`config.mk`:
```
export PLATFORM = asap7
export DESIGN_NAME = matrix_reader
export DESIGN_NICKNAME = d
export VERILOG_FILES = /design/src/rtl/matrix_reader.sv
export SDC_FILE = /design/constraint.sdc
export NUM_CORES = 1
export LEC_CHECK = 0
export BUFFER_PORTS_ARGS = -buffer_cell BUFx4_ASAP7_75t_R
export CORE_ASPECT_RATIO = 0.7
export CORE_MARGIN = 1.5
export CORE_UTILIZATION = 45
export CORNER = BC
export CTS_CLUSTER_SIZE = 24
export DETAILED_ROUTE_END_ITERATION = 12
export GPL_TIMING_DRIVEN = 0
export PLACE_DENSITY_LB_ADDON = 0.3
export REMOVE_ABC_BUFFERS = 1
export SLEW_MARGIN = 20
export SYNTH_ARGS = -nofsm -noshare
export SYNTH_HDL_FRONTEND = slang
export SYNTH_SLANG_ARGS = --single-unit
```
`constraint.sdc`:
```
# times in ps, capacitances in fF
create_clock -name clk -period 320 [get_ports clk]
set_input_delay 48 -clock clk [delete_from_list [all_inputs] [get_ports clk]]
set_output_delay 48 -clock clk [all_outputs]
set_load 5 [all_outputs]
```
`src/rtl/matrix_reader.sv`:
```
// matrix_reader: ROW x COL element store streamed out in row- or column-major
// order over a valid/ready port; the array can be written in any state.
//
// Ports:
//   clk, rst_n                     clock, asynchronous active-low reset
//   wr_en, wr_row, wr_col, wr_data element write (out-of-range ignored)
//   start, transpose               stream request and order (0 row, 1 col)
//   busy                           stream in progress
//   out_valid, out_ready           output handshake
//   out_data, out_row, out_col     presented element and its indices
//   out_last                       presented element is [ROW-1][COL-1]
module matrix_reader #(
    parameter int ROW   = 5,
    parameter int COL   = 4,
    parameter int WIDTH = 16
) (
    input  logic             clk,
    input  logic             rst_n,
    input  logic             wr_en,
    input  logic [7:0]       wr_row,
    input  logic [7:0]       wr_col,
    input  logic [WIDTH-1:0] wr_data,
    input  logic             start,
    input  logic             transpose,
    output logic             busy,
    output logic             out_valid,
    input  logic             out_ready,
    output logic [WIDTH-1:0] out_data,
    output logic [7:0]       out_row,
    output logic [7:0]       out_col,
    output logic             out_last
);

    localparam int RW = (ROW > 1) ? $clog2(ROW) : 1;
    localparam int CW = (COL > 1) ? $clog2(COL) : 1;

    localparam logic [8:0] ROW_N   = 9'(ROW);
    localparam logic [8:0] COL_N   = 9'(COL);
    localparam logic [7:0] ROW_MAX = 8'(ROW - 1);
    localparam logic [7:0] COL_MAX = 8'(COL - 1);
    localparam logic       ONE_EL  = (ROW == 1) && (COL == 1);

    typedef enum logic {
        IDLE,
        STREAM
    } state_e;

    state_e           state_q, state_d;
    logic [WIDTH-1:0] mem_q [ROW][COL];
    logic [WIDTH-1:0] data_q, data_d;
    logic [7:0]       row_q, row_d;
    logic [7:0]       col_q, col_d;
    logic             last_q, last_d;
    logic             tr_q, tr_d;

    logic             wr_ok;
    logic             row_end, col_end;
    logic [7:0]       nxt_row, nxt_col;
    logic             nxt_last;
    logic [7:0]       rd_row, rd_col;
    logic [WIDTH-1:0] rd_data;

    // ------------------------------------------------------------
    // Element store: not reset, so contents survive rst_n.
    // ------------------------------------------------------------
    assign wr_ok = wr_en
                 && ({1'b0, wr_row} < ROW_N)
                 && ({1'b0, wr_col} < COL_N);

    always_ff @(posedge clk) begin
        if (wr_ok) begin
            mem_q[RW'(wr_row)][CW'(wr_col)] <= wr_data;
        end
    end

    // ------------------------------------------------------------
    // Next position in the selected traversal order.
    // ------------------------------------------------------------
    assign row_end = (row_q == ROW_MAX);
    assign col_end = (col_q == COL_MAX);

    always_comb begin
        nxt_row = row_q;
        nxt_col = col_q;
        if (tr_q) begin
            nxt_row = row_end ? 8'd0 : row_q + 8'd1;
            nxt_col = row_end ? col_q + 8'd1 : col_q;
        end else begin
            nxt_col = col_end ? 8'd0 : col_q + 8'd1;
            nxt_row = col_end ? row_q + 8'd1 : row_q;
        end
    end

    assign nxt_last = (nxt_row == ROW_MAX) && (nxt_col == COL_MAX);

    // Read port: origin when launching, else the next position. The read
    // sees the pre-edge array, so a same-edge write is not forwarded.
    assign rd_row  = (state_q == STREAM) ? nxt_row : 8'd0;
    assign rd_col  = (state_q == STREAM) ? nxt_col : 8'd0;
    assign rd_data = mem_q[RW'(rd_row)][CW'(rd_col)];

    // ------------------------------------------------------------
    // Stream FSM
    // ------------------------------------------------------------
    always_comb begin
        state_d = state_q;
        data_d  = data_q;
        row_d   = row_q;
        col_d   = col_q;
        last_d  = last_q;
        tr_d    = tr_q;
        unique case (state_q)
            IDLE: begin
                if (start) begin
                    state_d = STREAM;
                    tr_d    = transpose;
                    row_d   = 8'd0;
                    col_d   = 8'd0;
                    data_d  = rd_data;
                    last_d  = ONE_EL;
                end
            end
            STREAM: begin
                if (out_ready) begin
                    if (last_q) begin
                        // Indices and data stay on the final element.
                        state_d = IDLE;
                        last_d  = 1'b0;
                    end else begin
                        row_d  = nxt_row;
                        col_d  = nxt_col;
                        data_d = rd_data;
                        last_d = nxt_last;
                    end
                end
            end
            default: state_d = IDLE;
        endcase
    end

    always_ff @(posedge clk or negedge rst_n) begin
        if (!rst_n) begin
            state_q <= IDLE;
            data_q  <= '0;
            row_q   <= 8'd0;
            col_q   <= 8'd0;
            last_q  <= 1'b0;
            tr_q    <= 1'b0;
        end else begin
            state_q <= state_d;
            data_q  <= data_d;
            row_q   <= row_d;
            col_q   <= col_d;
            last_q  <= last_d;
            tr_q    <= tr_d;
        end
    end

    assign busy      = (state_q == STREAM);
    assign out_valid = (state_q == STREAM);
    assign out_data  = data_q;
    assign out_row   = row_q;
    assign out_col   = col_q;
    assign out_last  = last_q;

endmodule

```
==> results of run 1 <==
## power breakdown
group          switching (mW)  internal (mW)  total (mW)
Combinational            1.73           1.17        2.90
Clock                   0.571          0.560        1.13
Sequential             0.0657           1.75        1.81
## cell families after synthesis
group           share of synthesized area, %
flops                                  43.28
xor+xnor                              0.4618
buf+inv                                7.152
simple gates                           16.52
other cells                          0.01776
compound gates                         32.57
## repair_timing
action | 4_1_cts | 5_1_grt
pin swaps | 11 | 14
endpoints found under the hold margin | 33 | 0
gates cloned | 14 | 3
setup buffers | 26 | 22
hold buffers | 2 | 0
setup endpoints to repair | 28 | 17
gates resized for setup | 22 | 3
## synthesized netlist by cell type (3+ instances only)
cell type	instances	area share, %
OA21x2	379	16
NAND2x1	332	12
DFFHQNx1	320	38
BUFx2	158	4.7
AO21x1	127	4.5
OA211x2	46	2.2
AO221x1	45	2.7
INVx1	42	0.75
DFFASRHQNx1	35	5.4
OAI22x1	33	2.0
AND3x1	29	1.0
OR2x2	21	0.75
AND4x1	17	0.70
AOI211x1	17	1.2
AO211x2	16	1.5
AO222x2	15	1.1
BUFx3	15	0.53
OAI21x1	14	0.66
BUFx6f	13	0.77
OR3x1	13	0.46
AND2x2	9	0.32
OR4x1	9	0.37
NOR2x1	6	0.21
XNOR2x2	6	0.39
AO221x2	5	0.33
AOI21x1	5	0.24
BUFx4f	4	0.19
BUFx8	3	0.21
OR3x2	3	0.12
OR5x1	3	0.14
## how the worst max path moves through the flow
stage / from / endpoint / cells past startpoint
floorplan: busy / out_data[0] / 7
global placement: busy / out_data[9] / 7
finish: busy / out_data[13] / 9
global route: out_col[1] / out_data[9] / 10
detailed placement: busy / out_data[8] / 8
CTS: out_col[1] / out_data[15] / 9
## worst max-delay path: stages (launching register included)
cell         delay [ps]
DFFASRHQNx1          45
BUFx3                29
OR3x2                41
NOR2x2               22
NOR2x2               20
BUFx16f              21
AND2x6               31
AO222x2              31
AOI211x1             14
AO211x2              23
## layout by cell type (no fill, tap or decap), types with 11 or more instances in the layout
master,netlist,layout
TIEHIx1,1,35
AO21x1,127,127
OA211x2,46,46
BUFx4,0,72
OR3x1,13,12
BUFx3,15,44
AOI211x1,17,17
DFFHQNx1,320,320
BUFx2,158,11
AO221x1,45,43
OR2x2,21,21
INVx1,42,41
AND3x1,29,26
AO211x2,16,16
BUFx16f,0,18
AO222x2,15,15
OA21x2,379,381
OAI22x1,33,33
AND4x1,17,17
OAI21x1,14,14
DFFASRHQNx1,35,35
NAND2x1,332,332
## area by class of cell
type / instances / share of cell area [%]
Tap cell: 181 / 2.022
Sequential cell: 355 / 40.84
Timing Repair Buffer: 133 / 5.542
Tie cell: 35 / 0.5866
Multi-Input combinational cell: 1186 / 47.71
Clock buffer: 31 / 2.553
Inverter: 43 / 0.7486
## per-stage QoR
stage               utilization (%)  setup slack [ps]
floorplan                         -            -210.4
global placement              45.08            -379.5
detailed placement            45.43            -272.1
CTS                           47.51            -2.487
global route                  48.09            -1.313
finish                        48.09           -0.4065
## layer usage
metal	routed length, um	part of all wire, %	vias to the layer above	track usage, %
M1	-	-	6165	-
M2	2627	40	10034	28.00
M3	2856	44	1439	20.09
M4	927	14	100	3.079
M5	90	1.4	4	0.9724
M6	2	0.031	0	0
M7	0	0	-	0
## sequential cells by signal (all words and copies together), names as in the netlist
name,count
tr_q,1
out_col,8
out_data,16
mem_q,320
out_last,1
out_row,8
busy,1
==> flow_summary.yaml, run 1 <==
sta:
  max_freq_ghz: 3.121
  skew_ps: 6.229
  hold_viol: 0
  post-route-period-util_pct: 100.1
  worstMarginPinSlew_ps: 243.4
  setup_viol: 1
  timing.setup.tns_ps: -0.4065
  hold-worst-slack_ps: 3.425
  max-slew-margin-rel_pct: 23.92
  timing.final.crit_period_ps: 320.4
  maxSlewViolCount: 0
  setup_ws_ps: -0.4065
setup_path:
  r2r_start: "busy"
  crit_path_end_kind: "register"
  arrival_ps: 371
  required_ps: 370
  reg2reg_depth: 9
  crit_fanout: 31
  rr_endpoint: "out_data[13]"
  reg2reg_slack_ps: -0.4
  cp-start-kind: "register"
  crit_type: "register to register"
pwr:
  p_per_area_nw_per_um2: 22370
  ir_worst_vdd_v: 0.006990
  cellLeakagePower_nw: 176.6
  power_mw: 5.839
cts:
  htreeDepth: 1
  clk_pin_slew_ps: 15
  cts_inserted_buffers: 18
  clk_latency_ps: 68
  clockBufferDepth: 3
  root_buffer: "BUFx8"
  cts_tree: "built"
  cts.sinks: 355
die:
  start_util_pct: 45.38
  core_sq_um: 542.7
  die_area_sq_um: 698.8
  die_w_um: 30.96
  pin_count: 73
  die_y_um: 22.57
  rows: 72
finish:
  multi_input_area_sq_um: 124.5
  layout.cells.non_filler: 1964
  syn_to_final_growth_pct: 5.974
  seq_area_sq_um: 106.6
  drive_above_1_share_pct: 39.20
  antennaDiodeCount: 0
  nFillCells: 2586
  fin_nets: 1810
  finalInstanceArea_sq_um: 261.0
logic_synthesis:
  synth.distinct_cells: 46
  synthFlopType: "DFFHQNx1"
  yosys_warnings: 1
  synth_sequential_area_ratio_pct: 43.28
  syn_inst: 1761
  syn-cell-area_sq_um: 246.3
  synth-seq-cells: 355
  async_reset_ff_share_pct: 9.859
  syn_area_per_cell_sq_um: 0.1398
routing:
  drc: 0
  vias_per_cell: 9.034
  drt-wirelength-per-cell_um: 3.312
  via_count: 17742
  drt_iter0_markers: 391
  ant_nets: 0
  wirelength_um: 6504
  first_pass_iters: 4
placement:
  numPortBuffers: 72
  placed_cell_area_sq_um: 246.6
  place_congestion: 0.5693
  dpl.cell_count: 1862
  hpwl_um: 3216
grt:
  grt_pass1_wl_um: 9239
  grt_overflow: 0
  grt.total_usage_pct: 10.69
  grt_start_max_net_pins: 46
  grt_pass1_vias: 14815
flow_run:
  cap_violations: 0
run_status:
  status: "complete, but fails checks"
  violations: "negative setup slack"
worst_hold_path:
  hold_class: "primary input to async pin"
No activity file was read; power rests on OpenSTA's default activity.
==> run 2: changes to the inputs <==
- CORE_ASPECT_RATIO: 0.7 -> 1.25
- PLACE_DENSITY: unset -> 0.66
- PLACE_DENSITY_LB_ADDON: 0.3 -> unset
==> run 2 against run 1 <==
Compared with the run above:
- die area shrank 0.19%
- clock skew grew 0.90 ps
- sequential power is essentially flat
- first-iteration DRC count shrank 11%
- sequential cell count is the same
- setup slack gained 1.0 ps
- hold slack gained 3.6 ps
- the flow now finishes without violations
- sequential share of layout area shrank 0.32 points
- non-clock buffer count grew 12
- count of clock-buffer cells in the layout shrank 4
==> flow_summary.yaml, run 2 (same netlist as run 1, synthesis figures left out) <==
cts:
  cts_tree: "built"
  htreeDepth: 1
  cts_inserted_buffers: 19
  clk_pin_slew_ps: 15
  cts.sinks: 355
  clockBufferDepth: 3
  root_buffer: "BUFx8"
  clk_latency_ps: 70
finish:
  layout.cells.non_filler: 1989
  largest_reg_flops: 320
  syn_to_final_growth_pct: 6.820
  fin_nets: 1823
  antennaDiodeCount: 0
  final_cell_mix: "OA21x2, NAND2x1, DFFHQNx1, AO21x1, BUFx4"
  drive_above_1_share_pct: 39.79
  layout_commonest_cell: "OA21x2"
  nFillCells: 2570
  regMostFlops: "mem_q"
pwr:
  p_int_mw: 3.492
  ir_worst_vdd_v: 0.01071
  swShare_pct: 40.73
  p_sw_mw: 2.400
  combPwrFrac_pct: 49.7
  power_frac_seq_pct: 30.7
  power_frac_clock_pct: 19.6
  cellLeakagePower_nw: 178.9
  p_per_area_nw_per_um2: 22400
setup_path:
  crit_fanout: 17
  crit_buf_inv: 1
  critPathLaunch: "out_col[1]"
  required_ps: 372
  crit_type: "register to register"
  arrival_ps: 371
  cpPeakStageDelay_ps: 54
  r2r_start: "out_col[1]"
  cp-start-kind: "register"
  critPathTopFamily: "simple AND/OR/NAND/NOR gates"
  crit_path_end_kind: "register"
  path_cells: "OR2x2 -> OR4x2 -> AND4x2 -> BUFx3 -> OR2x6 -> AO221x2 -> OA211x2 -> OAI22x1 -> AO211x2"
  cpMaxStageDelayCell: "DFFASRHQNx1"
sta:
  post-route-period-util_pct: 99.81
  maxSlewViolCount: 0
  hold_viol: 0
  max_freq_ghz: 3.131
  timing.final.crit_period_ps: 319.4
  max-slew-margin-rel_pct: 53.23
  hold-worst-slack_ps: 7.057
  worstMarginPinSlew_ps: 149.7
  skew_ps: 7.125
  setup_viol: 0
routing:
  drt-wirelength-per-cell_um: 3.289
  ant_nets: 0
  vias_per_cell: 8.842
  via_count: 17587
  drt_iter0_markers: 347
  first_pass_iters: 4
  wirelength_um: 6541
  drc: 0
die:
  core_sq_um: 541.7
  die_y_um: 29.16
  pin_count: 73
  rows: 96
  die_area_sq_um: 697.5
  die_w_um: 23.92
  start_util_pct: 45.46
grt:
  grt_pass1_wl_um: 9224
  grt.total_usage_pct: 10.63
  grt_overflow: 0
  grt_start_max_net_pins: 34
  grt_pass1_vias: 14994
placement:
  hpwl_um: 3196
  numPortBuffers: 72
  dpl.cell_count: 1872
  place_congestion: 0.5453
worst_hold_path:
  hold_class: "primary input to register"
  worstHoldStart: "transpose"
run_status:
  status: "completed"
flow_run:
  cap_violations: 0
run 2: changes by cell type in the layout (fill, tap and decap cells not counted), sizes merged:
cell | previous run | this run
AO221 | 50 | 51
BUF | 164 | 172
INV | 43 | 49
OA21 | 381 | 380
run 2: area by class of cell:
| class | instances | area, sq um | area share (%) |
|---|---|---|---|
| inverter | 43 | 1.925 | 0.7316 |
| sequential | 355 | 106.6 | 40.51 |
| tie | 35 | 1.531 | 0.5819 |
| tap | 192 | 5.599 | 2.128 |
| clock inverter | 6 | 0.5395 | 0.2051 |
| multi-input combinational | 1186 | 124.9 | 47.46 |
| timing repair buffer | 145 | 15.66 | 5.952 |
| clock buffer | 27 | 6.371 | 2.422 |
run 2: power groups by stage:
stage | clock, mW | combinational [mW] | sequential [mW]
4_1_cts | 1.16 | 2.75 | 1.81
5_1_grt | 1.20 | 3.00 | 1.81
2_1_floorplan | 0 | 1.80 | 1.87
3_5_place_dp | 0 | 2.48 | 1.89
6_report | 1.16 | 2.93 | 1.81
3_3_place_gp | 0 | 2.38 | 1.89
run 2: per-stage QoR:
stage	utilization (%)	setup TNS, ps	power [mW]	setup WS [ps]	area [sq um]
5_1_grt	48.57	-5.246	6.009	-1.778	263.1
6_report	48.57	0	5.892	0.5937	263.1
2_1_floorplan	-	-3443	3.673	-210.4	232.0
3_5_place_dp	45.52	-5057	4.368	-190.1	246.6
4_1_cts	47.76	0	5.716	0.6691	258.7
3_3_place_gp	45.23	-8293	4.269	-375.8	245.0
run 2: final timing paths:
| path | to | cells after the start | slack, ps |
|---|---|---|---|
| hold reg to reg | mem_q[3][22] | 2 | 45 |
| setup reg to reg | out_data[8] | 9 | 0.6 |
| min in group asynchronous | out_col[5] | 3 | 12 |
| setup / recovery | out_data[8] | 9 | 0.6 |
| max in group asynchronous | out_col[3] | 4 | 263 |
| hold / removal | tr_q | 3 | 7 |
run 2: layer usage:
layer  up-vias  track usage, %  wire length (um)
M7           -               0                 0
M3        1156           21.98              3259
M6           0               0                 0
M5           2           1.407               111
M1        6194               -                 -
M2       10141           26.11              2478
M4          94           2.090               691
run 2: timing repair:
action                                  CTS  global route
hold endpoints to repair                 37             0
cloned                                   12             6
endpoints found under the setup margin   20            16
pin swaps                                 9            21
setup buffers                            34            20
resized for setup                        18             9
hold buffers                              4             0
run 2: worst register-to-register path: cells and delay by family, from the launching register on:
kind / cells / stage delay (ps)
flops: 1 / 54
compound gates: 4 / 115
buf+inv: 1 / 28
simple gates: 4 / 105
